===== src/rtl/showcase_pipe_if.sv =====
// showcase_pipe_if: valid/ready operand and result bundle for showcase_pipe
interface showcase_pipe_if #(
  parameter int DATA_WIDTH = 32,
  parameter int OUT_WIDTH  = 8
);
  logic [DATA_WIDTH-1:0] a;
  logic [DATA_WIDTH-1:0] b;
  logic                  in_vld;
  logic                  in_rd;
  logic [DATA_WIDTH-1:0] out_c;
  logic [5:0]            out_cmp;
  logic [OUT_WIDTH-1:0]  out_sc;
  logic                  out_vld;
  logic                  out_rd;
  modport master (output a, b, in_vld, out_rd, input in_rd, out_c, out_cmp, out_sc, out_vld);
  modport slave  (input a, b, in_vld, out_rd, output in_rd, out_c, out_cmp, out_sc, out_vld);
endinterface


===== src/rtl/showcase_pipe.sv =====
// showcase_pipe: two-stage handshaked arithmetic pipe, delayed ROM read, sticky flag and saturating counter
module showcase_pipe #(
  parameter int DATA_WIDTH = 32,
  parameter int OUT_WIDTH  = 8,
  parameter int CMP_CONST  = 4,
  parameter int DELAY      = 2,
  parameter int ROM_DEPTH  = 4,
  parameter int CNT_WIDTH  = 8,
  localparam int ADDR_W    = $clog2(ROM_DEPTH)
) (
  input  logic                 clk,
  input  logic                 rst,
  showcase_pipe_if.slave       bus,
  input  logic [ADDR_W-1:0]    addr,
  output logic [OUT_WIDTH-1:0] rom_q,
  input  logic                 e,
  input  logic                 clr,
  output logic                 flag,
  output logic [CNT_WIDTH-1:0] cnt
);
  localparam logic        [DATA_WIDTH-1:0] KU = DATA_WIDTH'(CMP_CONST);
  localparam logic signed [DATA_WIDTH-1:0] KS = DATA_WIDTH'(CMP_CONST);
  logic                  s2_load, s1_load, in_fire, out_load;
  logic                  s1_vld_q, s1_vld_d, out_vld_q, out_vld_d;
  logic [DATA_WIDTH-1:0] s1_c_q, s1_c_d, out_c_q, out_c_d;
  logic [5:0]            s1_cmp_q, s1_cmp_d, out_cmp_q, out_cmp_d;
  logic [OUT_WIDTH-1:0]  s1_sc_q, s1_sc_d, out_sc_q, out_sc_d;
  logic [ADDR_W-1:0]     dl_q [DELAY];
  logic [ADDR_W-1:0]     dl_d [DELAY];
  logic [OUT_WIDTH-1:0]  rom [ROM_DEPTH];
  logic [OUT_WIDTH-1:0]  rom_q_q, rom_q_d;
  logic                  flag_q, flag_d;
  logic [CNT_WIDTH-1:0]  cnt_q, cnt_d;
  always_comb
    for (int k = 0; k < ROM_DEPTH; k++) rom[k] = OUT_WIDTH'(k);
  always_comb begin
    s2_load   = !out_vld_q | bus.out_rd;
    s1_load   = !s1_vld_q | s2_load;
    in_fire   = bus.in_vld & s1_load & !rst;
    s1_vld_d  = s1_load ? in_fire : s1_vld_q;
    s1_c_d    = in_fire ? bus.a + bus.b : s1_c_q;
    s1_cmp_d  = in_fire ? {$signed(bus.b) == KS, $signed(bus.b) != KS, $signed(bus.b) >= KS,
                           $signed(bus.b) <= KS, bus.a > KU, bus.a < KU} : s1_cmp_q;
    s1_sc_d   = in_fire ? OUT_WIDTH'(bus.a == 1 ? 3'd0 : bus.a == 2 ? 3'd1 : bus.a == 3 ? 3'd3 : 3'd4)
                        : s1_sc_q;
    out_load  = s2_load & s1_vld_q;
    out_vld_d = s2_load ? s1_vld_q : out_vld_q;
    out_c_d   = out_load ? s1_c_q : out_c_q;
    out_cmp_d = out_load ? s1_cmp_q : out_cmp_q;
    out_sc_d  = out_load ? s1_sc_q : out_sc_q;
    dl_d[0]   = addr;
    for (int i = 1; i < DELAY; i++) dl_d[i] = dl_q[i-1];
    rom_q_d   = rom[dl_q[DELAY-1]];
    flag_d    = clr ? 1'b0 : flag_q | e;
    cnt_d     = clr ? '0 : (in_fire && cnt_q != '1) ? cnt_q + 1'b1 : cnt_q;
  end
  always_ff @(posedge clk)
    if (rst) begin
      s1_vld_q  <= 1'b0;
      s1_c_q    <= '0;
      s1_cmp_q  <= '0;
      s1_sc_q   <= '0;
      out_vld_q <= 1'b0;
      out_c_q   <= '0;
      out_cmp_q <= '0;
      out_sc_q  <= '0;
      dl_q      <= '{default: '0};
      rom_q_q   <= '0;
      flag_q    <= 1'b0;
      cnt_q     <= '0;
    end else begin
      s1_vld_q  <= s1_vld_d;
      s1_c_q    <= s1_c_d;
      s1_cmp_q  <= s1_cmp_d;
      s1_sc_q   <= s1_sc_d;
      out_vld_q <= out_vld_d;
      out_c_q   <= out_c_d;
      out_cmp_q <= out_cmp_d;
      out_sc_q  <= out_sc_d;
      dl_q      <= dl_d;
      rom_q_q   <= rom_q_d;
      flag_q    <= flag_d;
      cnt_q     <= cnt_d;
    end
  assign bus.in_rd   = s1_load & !rst;
  assign bus.out_vld = out_vld_q;
  assign bus.out_c   = out_c_q;
  assign bus.out_cmp = out_cmp_q;
  assign bus.out_sc  = out_sc_q;
  assign rom_q       = rom_q_q;
  assign flag        = flag_q;
  assign cnt         = cnt_q;
endmodule


===== src/flat_wrapper.sv =====
// flat-port wrapper written by rule: the top's interface ports become plain ports
module showcase_pipe_flat 
#(
  parameter int DATA_WIDTH = 32,
  parameter int OUT_WIDTH  = 8,
  parameter int CMP_CONST  = 4,
  parameter int DELAY      = 2,
  parameter int ROM_DEPTH  = 4,
  parameter int CNT_WIDTH  = 8,
  localparam int ADDR_W    = $clog2(ROM_DEPTH)
)
  (clk, rst, addr, rom_q, e, clr, flag, cnt, bus_a, bus_b, bus_in_vld, bus_out_rd, bus_in_rd, bus_out_c, bus_out_cmp, bus_out_sc, bus_out_vld);
  showcase_pipe_if #(.DATA_WIDTH(DATA_WIDTH), .OUT_WIDTH(OUT_WIDTH)) bus_i ();
  input  logic clk;
  input  logic rst;
  input  logic [ADDR_W-1:0] addr;
  output logic [OUT_WIDTH-1:0] rom_q;
  input  logic e;
  input  logic clr;
  output logic flag;
  output logic [CNT_WIDTH-1:0] cnt;
  input wire logic [$bits(bus_i.a)-1:0] bus_a;
  input wire logic [$bits(bus_i.b)-1:0] bus_b;
  input wire logic [$bits(bus_i.in_vld)-1:0] bus_in_vld;
  input wire logic [$bits(bus_i.out_rd)-1:0] bus_out_rd;
  output wire logic [$bits(bus_i.in_rd)-1:0] bus_in_rd;
  output wire logic [$bits(bus_i.out_c)-1:0] bus_out_c;
  output wire logic [$bits(bus_i.out_cmp)-1:0] bus_out_cmp;
  output wire logic [$bits(bus_i.out_sc)-1:0] bus_out_sc;
  output wire logic [$bits(bus_i.out_vld)-1:0] bus_out_vld;
  assign bus_i.a = bus_a;
  assign bus_i.b = bus_b;
  assign bus_i.in_vld = bus_in_vld;
  assign bus_i.out_rd = bus_out_rd;
  assign bus_in_rd = bus_i.in_rd;
  assign bus_out_c = bus_i.out_c;
  assign bus_out_cmp = bus_i.out_cmp;
  assign bus_out_sc = bus_i.out_sc;
  assign bus_out_vld = bus_i.out_vld;
  showcase_pipe #(.DATA_WIDTH(DATA_WIDTH), .OUT_WIDTH(OUT_WIDTH), .CMP_CONST(CMP_CONST), .DELAY(DELAY), .ROM_DEPTH(ROM_DEPTH), .CNT_WIDTH(CNT_WIDTH)) u_core (.clk(clk), .rst(rst), .bus(bus_i), .addr(addr), .rom_q(rom_q), .e(e), .clr(clr), .flag(flag), .cnt(cnt));
endmodule

===== config.mk =====
export PLATFORM = ihp-sg13g2
export DESIGN_NAME = showcase_pipe_flat
export DESIGN_NICKNAME = d
export VERILOG_FILES = /design/src/rtl/showcase_pipe_if.sv /design/src/rtl/showcase_pipe.sv /design/src/flat_wrapper.sv
export SDC_FILE = /design/constraint.sdc
export NUM_CORES = 1
export LEC_CHECK = 0
export ABC_AREA = 0
export ABC_CLOCK_PERIOD_IN_PS = 2700
export BUFFER_PORTS_ARGS = -buffer_cell sg13g2_buf_2
export CAP_MARGIN = 20
export CORE_AREA = 35 35 219 240
export DETAILED_ROUTE_END_ITERATION = 12
export DIE_AREA = 0 0 254 275
export GPL_TIMING_DRIVEN = 0
export PLACE_DENSITY_LB_ADDON = 0.15
export SLEW_MARGIN = 25
export SYNTH_ARGS = -nofsm -noshare
export SYNTH_HDL_FRONTEND = slang
export SYNTH_SLANG_ARGS = --single-unit

===== constraint.sdc =====
create_clock -name clk -period 2.7 [get_ports clk]
set_input_delay 0.27 -clock clk [delete_from_list [all_inputs] [get_ports clk]]
set_output_delay 0.27 -clock clk [all_outputs]
set_load 0.005 [all_outputs]

==> metrics, run 1 <==
DRC errors left 0; clock power share 34.7%; crit path from bus_a[0]; Synth-to-Final Area Change 24.5%; Metal4 Wirelength 343 um; die span in x about 250 um; crit-path leading delay family compound AO/OA/AOI/OAI gates; CP bufs+invs 1; Post-Syn Instances about 740; worst path required time ~2900 ps; Syn Area/Cell roughly 15 um2; Ports ~140; initial antenna violation count 0; global placement routability congestion ~0.52; Critical Path Start Type input pin; FP Rows 53; Sw Share 19.4%; Top cell by count, worst path o21ai_1; Yosys top cell area share between 40% and 50%; maximum capacitance violations 0; setup repair after global routing missed its margin no; DR vias/cell approximately 5.5; number of global-route vias before repair 5,825; post-synth cell types 37; Starting Density 29.7%; area leader, netlist dfrbpq_1; WL Metal3 14,000 um; Worst-path clk slew 30 ps; Final setup viols 0; worst hold path class input pin to register; Critical R2R Launch u_core.bus.out_vld; largest family of logic cells by synthesized area simple AND/OR/NAND/NOR gates; antenna-violating nets left 0; Pint 3.19 mW; CP Class input pin to register; combinational power share roughly 11%; top post-synthesis cells by area dfrbpq_1 44%, nand2_1 8.1%, a21oi_1 6.4%; Core Area 36,800 um2; multiplexer share of the synthesized area 0%; maximum clock frequency 536 MHz; CTS tree built; Avg WL per Cell 30.1 um; P_leak 1490 nW; routed vias 5,535; clk buf depth 2; post-synthesis xor/xnor area fraction about 8.6%; critical path's slowest cell a221oi_1; worst r2r path cells 9; Metal2 wire length 15,800 um; Reg power frac 53.9%; Syn Std Cell Area 10,900 um2; aggregate global-route resource usage 5.73%; simple-gate share of the synthesized area 26.2%; Final Max Tran Viols 0; Psw 0.767 mW; CTS Hold Bufs 0; Max VDD drop 0.0120 V; #FFs+latches synth 99; compound-cell area share of the yosys netlist 14.8%; R2R setup slack 1120 ps; synth warn 1; Post-CTS Setup Inserts 0; IO buf count 95; crit-path max FO 6; CP Depth 11; H-tree levels 4; critical path capture point type register; status finished, violations left; ANT cells 0; HPWL Detailed 25,200 um; CP peak stage delay about 300 ps; First-pass DRT Iterations 4; final hold violation count 0; pwr/cell area ~290 nW/um2; # Taps 0; CTS Buf Count 17; total global routing overflow 0; R2R Path End u_core.s1_c_q[20]; setup TNS 0 ps; fin crit period around 1900 ps; Root Driver buf_8; ordered list of cells on the worst path buf_2 -> a21o_1 -> a221oi_1 -> nor4_2 -> o21ai_1 -> a21o_1 -> nand3_1 -> a21oi_1 -> o21ai_1 -> xnor2_1 -> o21ai_1; failing checks max-fanout violations; worst slew pin tran between 300 and 400 ps; Slew Limit Headroom a little under nine tenths; dpl cells 971; fin nets between 1,000 and 1,500; Worst Path Arrival 2040 ps; share of cells above drive strength 1 13.2%; initial DRC count between 200 and 250; Tcrit/Tclk final 69.0%; # resized after CTS 0; largest net degree at the start of global routing 17; fin cells 1,001; clock skew after layout approximately 2 ps; first-pass GRT wire length 44,100 um; WHS Path Cells 2; Worst Setup EP u_core.s1_c_q[29]; max-fanout violation count 1; Die Y 275 um; register area share after synthesis 44.4%; WL final 30,100 um; clock insertion delay at the later pin of the skew report 300 ps; die area 69,900 um2; CTS Sinks 99
[layout make-up]
| class | instances | area [um2] |
|---|---|---|
| Fill cell | 2453 | 23200 |
| Clock buffer | 17 | 749 |
| Clock inverter | 13 | 70.8 |
| Buffer | 69 | 555 |
| Inverter | 16 | 87.1 |
| Timing Repair Buffer | 125 | 1080 |
| Multi-Input combinational cell | 552 | 5430 |
| Tie cell | 110 | 798 |
| Sequential cell | 99 | 4850 |
[sequential cells by signal, indices dropped and copies added (netlist names), 2 cells and up]
register            cells
u_core.dl_q             2
u_core.s1_cmp_q         6
u_core.dl_d             2
u_core.bus.out_c       32
u_core.s1_c_q          32
u_core.bus.out_sc       3
u_core.s1_sc_q          3
u_core.bus.out_cmp      6
u_core.cnt              8
u_core.rom_q            2
[placed cells by master, fill, tap and decap left out, types with 2 or more instances in the layout]
cell type	synthesis	layout
nand2_1	122	122
nor2b_1	15	15
tiehi	1	99
nand4_1	9	9
inv_1	16	29
dfrbpq_1	99	99
and3_1	4	4
a22oi_1	7	7
buf_16	0	16
nor4_2	2	2
and2_1	9	9
a21o_1	10	10
a21oi_1	77	77
nand2b_1	10	10
tielo	1	11
xor2_1	22	22
or3_2	2	2
o21ai_1	58	58
a221oi_1	9	9
buf_1	63	93
buf_2	3	98
nand3b_1	31	31
a21oi_2	4	4
nand3_1	21	21
or3_1	2	2
or2_1	7	7
nor3_1	17	17
nor2_1	47	47
xnor2_1	43	43
buf_8	3	4
nor4_1	17	17
[power groups by stage]
stage	Clock [mW]	Combinational, mW	Sequential [mW]
after detailed placement	0	0.454	2.15
final	1.37	0.451	2.13
after global routing	1.46	0.511	2.14
after global placement	0	0.439	2.15
after CTS	1.41	0.456	2.13
after floorplan	0	0.296	2.14
[worst min path at each step]
| stage | from | endpoint | slack [ps] |
|---|---|---|---|
| 3_5_place_dp | u_core.dl_q[0] | u_core.rom_q[0] | 250 |
| 6_report | addr[0] | u_core.dl_d[0] | 120 |
| 4_1_cts | addr[1] | u_core.dl_d[1] | 90 |
| 3_3_place_gp | u_core.dl_d[0] | u_core.dl_q[0] | 250 |
| 2_1_floorplan | u_core.dl_d[0] | u_core.dl_q[0] | 250 |
| 5_1_grt | addr[0] | u_core.dl_d[0] | 90 |
[stage by stage]
stage	setup slack, ps	util [%]	total power [mW]	area [um2]	hold WS, ps
after floorplan	991	-	2.44	11700	246
after global placement	478	34.1	2.59	12600	249
after detailed placement	485	34.7	2.61	12800	250
after CTS	799	37.0	4.00	13600	93.5
after global routing	655	37.0	4.11	13600	86.5
final	836	37.0	3.96	13600	122
[cells in the mapped netlist]
library cell / number
nand2_1: 122
dfrbpq_1: 99
a21oi_1: 77
buf_1: 63
o21ai_1: 58
nor2_1: 47
xnor2_1: 43
nand3b_1: 31
xor2_1: 22
nand3_1: 21
nor3_1: 17
nor4_1: 17
inv_1: 16
nor2b_1: 15
a21o_1: 10
nand2b_1: 10
a221oi_1: 9
and2_1: 9
nand4_1: 9
a22oi_1: 7
or2_1: 7
a21oi_2: 4
and3_1: 4
buf_2: 3
buf_8: 3
nor4_2: 2
or3_1: 2
or3_2: 2
and2_2: 1
and4_2: 1
nor2_2: 1
nor3_2: 1
or2_2: 1
or4_1: 1
or4_2: 1
tiehi: 1
tielo: 1
[routing by layer]
metal	global-route usage, %	share of wire, %	vias up
Metal5	0	0	-
Metal4	0	1.1	0
Metal3	9.54	46	47
Metal2	13.8	53	2500
Metal1	-	-	2988
[cell families after synthesis]
| group | count (synthesis) |
|---|---|
| AOI/OAI and AO/OA | 165 |
| xor gates and xnor gates | 65 |
| buffers and inverters | 85 |
| DFF | 99 |
| other | 2 |
| and+or+nand+nor | 322 |
(Power assumes the default switching activity.)
==> run 2, diff against run 1 <==
--- a/config.mk
+++ b/config.mk
@@ -6,7 +6,7 @@
 export NUM_CORES = 1
 export LEC_CHECK = 0
 export ABC_AREA = 0
-export ABC_CLOCK_PERIOD_IN_PS = 2700
+export ABC_CLOCK_PERIOD_IN_PS = 1710
 export BUFFER_PORTS_ARGS = -buffer_cell sg13g2_buf_2
 export CAP_MARGIN = 20
 export CORE_AREA = 35 35 219 240
==> constraint.sdc (replaced) <==
create_clock -name clk -period 1.71 [get_ports clk]
set_input_delay 0.171 -clock clk [delete_from_list [all_inputs] [get_ports clk]]
set_output_delay 0.171 -clock clk [all_outputs]
set_load 0.005 [all_outputs]
==> run 2 against run 1 <==
Compared with the run above:
- the flow still finishes with violations (max-fanout violations)
- design area grew 0.52%
- sequential power up 58%
- die area did not move
- clock skew about the same
- core utilization grew 0.19 points
- critical path depth increased by 1
- final cell count increased by 0.60%
- largest cell class unchanged
- highest routed layer unchanged
==> metrics, run 2 (same netlist as run 1, synthesis figures left out) <==
antenna-violating nets left 0; worst r2r path cells 9; Tcrit/Tclk final between 80% and 90%; status finished, violations left; Die Y 275 um; ordered list of cells on the worst path buf_2 -> a21o_1 -> a221oi_1 -> buf_2 -> nor4_2 -> o21ai_1 -> a221oi_1 -> buf_2 -> nor4_1 -> nor4_2 -> xnor2_1 -> o21ai_1; number of global-route vias before repair ~5,900; max-fanout violation count 1; Top cell by count, worst path buf_2; Avg WL per Cell 30.0 um; area post-placement ~13,000 um2; crit-path max FO 6; WL final just over 30,000 um; critical path's slowest cell nor4_2; P_leak 1490 nW; clock insertion delay at the later pin of the skew report 300 ps; utilization after layout 37.2%; routed vias 5,557; dpl cells a little under 1,000; worst path required time 1890 ps; Max VDD drop ~0.019 V; failing checks max-fanout violations; DR vias/cell 5.52; First-pass DRT Iterations 4; CTS Sinks 99; Metal2 wire length 16,000 um; post-route setup slack 178 ps; Starting Density 29.7%; share of cells above drive strength 1 13.6%; initial antenna violation count 0; H-tree levels 4; WL Metal3 14,000 um; Metal4 Wirelength 194 um; crit-path leading delay family compound AO/OA/AOI/OAI gates; fin area 13,700 um2; hold endpoint u_core.flag; Critical Path Start Type input pin; clock skew after layout between 2 and 2.5 ps; CP Class input pin to register; area of the multi-input gates 5430 um2; aggregate global-route resource usage 5.73%; final hold violation count 0; DRC errors left 0; ANT cells 0; Worst-path clk slew ~30 ps; Root Driver buf_8; CTS Buf Count 17; fin crit period 1530 ps; Storage cell area about 4800 um2; HPWL Detailed ~25,000 um; R2R Path End u_core.s1_c_q[20]; largest net degree at the start of global routing 17; R2R setup slack 220 ps; fillers 2,453; pwr/cell area 457 nW/um2; most frequent cells in the layout 122 x nand2_1, 103 x buf_2, 99 x dfrbpq_1, 99 x tiehi, 92 x buf_1; pre-CTS setup slack -406 ps; WHS Path Cells 3; initial DRC count 216; CP peak stage delay 230 ps; clk buf depth 2; Ports 137; die area 69,900 um2; first-pass GRT wire length between 40,000 and 50,000 um; maximum capacitance violations 0; total global routing overflow 0; Final Power 6.25 mW; setup repair after global routing missed its margin no; CTS tree built; Slew Limit Headroom 87.3%; maximum clock frequency 653 MHz; fin nets roughly 1,100; worst slew pin tran 319 ps; # Taps 0; global placement routability congestion 0.522; Critical R2R Launch u_core.bus.out_vld; Core Area between 30,000 and 40,000 um2; Final Max Tran Viols 0; Worst Path Arrival 1710 ps; die span in x around 250 um; Hold Startpoint e; fin cells 1,007; Synth-to-Final Area Change 25.2%; Final setup viols 0; critical path capture point type register; IO buf count 95; worst hold path class input pin to register; commonest non-fill, non-tap cell in the layout nand2_1; FP Rows 53; CP bufs+invs 3
-- run 2: changes by cell type in the layout (fill, tap and decap cells not counted), sizes merged --
cell | previous run | this run
dlygate4sd3 | 0 | 2
buf | 211 | 215
-- run 2: area by class of cell --
type                            instances  area share, %
Tie cell                              110           5.83
Sequential cell                        99           35.4
Timing Repair Buffer                  131           8.41
Multi-Input combinational cell        552           39.6
Inverter                               16          0.636
Clock inverter                         13          0.517
Buffer                                 69           4.06
Clock buffer                           17           5.48
-- run 2: per-stage QoR --
step / hold WS [ps] / TNS [ps]
floorplan: 246 / 0
global placement: 249 / -5570
detailed placement: 250 / -5320
CTS: 14.8 / 0
global route: 9.45 / 0
finish: 41.3 / 0
-- run 2: what timing repair did --
| item | 4_1_cts | 5_1_grt |
|---|---|---|
| hold buffers | 2 | 0 |
| pin swaps | 1 | 2 |
| gates resized for setup | 0 | 2 |
| endpoints found under the setup margin | 7 | 30 |
| endpoints found under the hold margin | 2 | 0 |
| setup buffers | 1 | 3 |
-- run 2: report_power, final --
group | switching (mW) | total (mW) | internal (mW)
Clock | 0.740 | 2.17 | 1.42
Sequential | 0.0467 | 3.37 | 3.32
Combinational | 0.428 | 0.721 | 0.293
-- run 2: metal layers --
layer | vias up | GRT usage, % | part of all wire, %
Metal3 | 38 | 9.56 | 46
Metal5 | - | 0 | 0
Metal4 | 0 | 0 | 0.64
Metal2 | 2518 | 13.8 | 53
Metal1 | 3001 | - | -
-- run 2: how the worst max path moves through the flow --
stage	depth (start not counted)	startpoint	slack, ps	to
after floorplan	10	bus_b[0]	100	u_core.s1_c_q[14]
after global placement	11	bus_a[0]	-410	u_core.s1_c_q[26]
after detailed placement	11	bus_a[0]	-410	u_core.s1_c_q[26]
after CTS	10	bus_a[0]	30	u_core.s1_c_q[17]
after global routing	9	u_core.bus.out_vld	10	u_core.s1_c_q[21]
final	12	bus_a[0]	180	u_core.s1_c_q[17]
-- run 2: worst reg2reg max path: stages (launching register included) --
cell	delay (ps)
dfrbpq_1	190
nor2b_1	150
a21oi_1	120
nand2_1	130
buf_1	130
buf_2	150
buf_1	130
buf_1	190
nand3b_1	130
o21ai_1	50
==> run 3, diff against run 2 <==
--- a/config.mk
+++ b/config.mk
@@ -9,9 +9,9 @@
 export ABC_CLOCK_PERIOD_IN_PS = 1710
 export BUFFER_PORTS_ARGS = -buffer_cell sg13g2_buf_2
 export CAP_MARGIN = 20
-export CORE_AREA = 35 35 219 240
+export CORE_AREA = 35 35 250 210
 export DETAILED_ROUTE_END_ITERATION = 12
-export DIE_AREA = 0 0 254 275
+export DIE_AREA = 0 0 285 245
 export GPL_TIMING_DRIVEN = 0
 export PLACE_DENSITY_LB_ADDON = 0.15
 export SLEW_MARGIN = 25
==> run 3 against run 2 <==
Compared with the run above:
- the flow still finishes with violations (max-fanout violations)
- maximum frequency decreased by 3.3%
- core utilization increased by 0.43 points
- design area increased by 0.24%
==> metrics, run 3 (same netlist as run 1, synthesis figures left out) <==
WHS Path Cells 3; share of cells above drive strength 1 14.0%; ANT cells 0; pwr/cell area 456 nW/um2; status finished, violations left; Root Driver buf_8; CTS Sinks 99; FP Rows 45; IO buf count 95; Critical R2R Launch u_core.bus.out_vld; setup repair after global routing missed its margin no; First-pass DRT Iterations 4; final hold violation count 0; Critical Path Start Type input pin; Ports 137; P_leak 1470 nW; Worst Path Arrival 1750 ps; worst path required time 1870 ps; Tcrit/Tclk final ~93%; clock skew after layout 10.2 ps; max-fanout violation count 1; critical path's slowest cell nor4_2; crit path from bus_a[0]; failing checks max-fanout violations; commonest non-fill, non-tap cell in the layout nand2_1; Min Hold Slack 46.9 ps; global placement routability congestion about 0.51; die span in x 285 um; Slew Limit Headroom roughly 87%; antenna-violating nets left 0; Die Y 245 um; WL Metal3 14,000 um; largest net degree at the start of global routing 17; CTS Buf Count 17; worst hold path class input pin to register; maximum clock frequency about 630 MHz; Worst-path clk slew 30 ps; most frequent cells in the layout 121 x nand2_1, 105 x buf_2, 99 x dfrbpq_1, 99 x tiehi, 92 x buf_1; clock insertion delay at the later pin of the skew report 300 ps; routed vias 5,523; Hold Startpoint e; WL final 29,800 um; die area 69,800 um2; Storage cell area 4850 um2; CP peak stage delay 220 ps; Metal2 Use GR around 13%; maximum capacitance violations 0; Metal2 wire length around 16,000 um; ordered list of cells on the worst path buf_2 -> and3_1 -> a221oi_1 -> buf_2 -> nor4_2 -> o21ai_1 -> a221oi_1 -> buf_2 -> nor4_2 -> nor4_2 -> xnor2_1 -> o21ai_1; critical path capture point type register; fin crit period 1580 ps; H-tree levels 4; Avg WL per Cell 29.5 um; DR vias/cell 5.47; Metal4 global-route usage 0.0120%; Final Max Tran Viols 0; fillers ~2,400; Metal4 Wirelength 209 um; clk buf depth 2; crit-path max FO 6; pre-CTS setup slack -388 ps; aggregate global-route resource usage under 10%; DRC errors left 0; Final setup viols 0; GRT busiest layer Metal2; HPWL Detailed 25,100 um; post-route setup slack 126 ps; area of the multi-input gates 5440 um2; Core Area 36,500 um2; # Taps 0; initial antenna violation count 0; worst r2r path cells 8; grt Metal3 use 9.85%; CP Class input pin to register; Starting Density approximately 30%; CTS tree built; total global routing overflow 0; Max VDD drop roughly 0.033 V; number of global-route vias before repair 5,893; initial DRC count 230; fin nets 1,070; Synth-to-Final Area Change 25.5%; worst slew pin tran 338 ps; first-pass GRT wire length 44,000 um
[run 3: path summary, 6_finish.rpt]
path                                          end  slack (ps)
worst max-delay path            u_core.s1_c_q[17]         130
worst max register to register   u_core.s1_c_q[7]         240
worst min register to register     u_core.dl_q[1]         250
worst min-delay path                  u_core.flag          50
[run 3: repair_timing]
item | 4_1_cts | 5_1_grt
setup endpoints to repair | 10 | 25
hold buffers | 2 | 0
pin swaps | 3 | 4
hold endpoints to repair | 2 | 0
setup buffers | 1 | 5
gates resized for setup | 2 | 4
[run 3: through the flow]
stage | power, mW | utilization, % | instances | setup TNS, ps | cell area, um2
floorplan | 3.85 | - | 846 | 0 | 11700
global placement | 4.09 | 34.5 | 941 | -4270 | 12600
detailed placement | 4.11 | 35.1 | 971 | -4860 | 12800
CTS | 6.31 | 37.4 | 1004 | 0 | 13700
global route | 6.52 | 37.6 | 1009 | 0 | 13700
finish | 6.25 | 37.6 | 1009 | 0 | 13700
[run 3: critical path: cells and delay by family]
kind,cells,cell delay (ps)
XOR/XNOR,1,150
AO/OA/AOI/OAI,4,470
buffers and inverters,3,340
AND/OR/NAND/NOR,4,610
[run 3: layout make-up]
class                           count  area share, %
Inverter                           16          0.635
Buffer                             69           4.05
Clock inverter                     13          0.516
Tie cell                          110           5.82
Timing Repair Buffer              133           8.52
Multi-Input combinational cell    552           39.7
Clock buffer                       17           5.46
Sequential cell                    99           35.4
[run 3: power breakdown]
part | switching, mW | internal (mW) | total, mW
Combinational | 0.426 | 0.295 | 0.721
Sequential | 0.0486 | 3.32 | 3.37
Clock | 0.736 | 1.42 | 2.16
[run 3: layer usage]
metal	part of all wire, %	vias to the layer above
Metal1	-	2998
Metal2	52	2479
Metal3	47	46
Metal4	0.70	0
Metal5	0	-
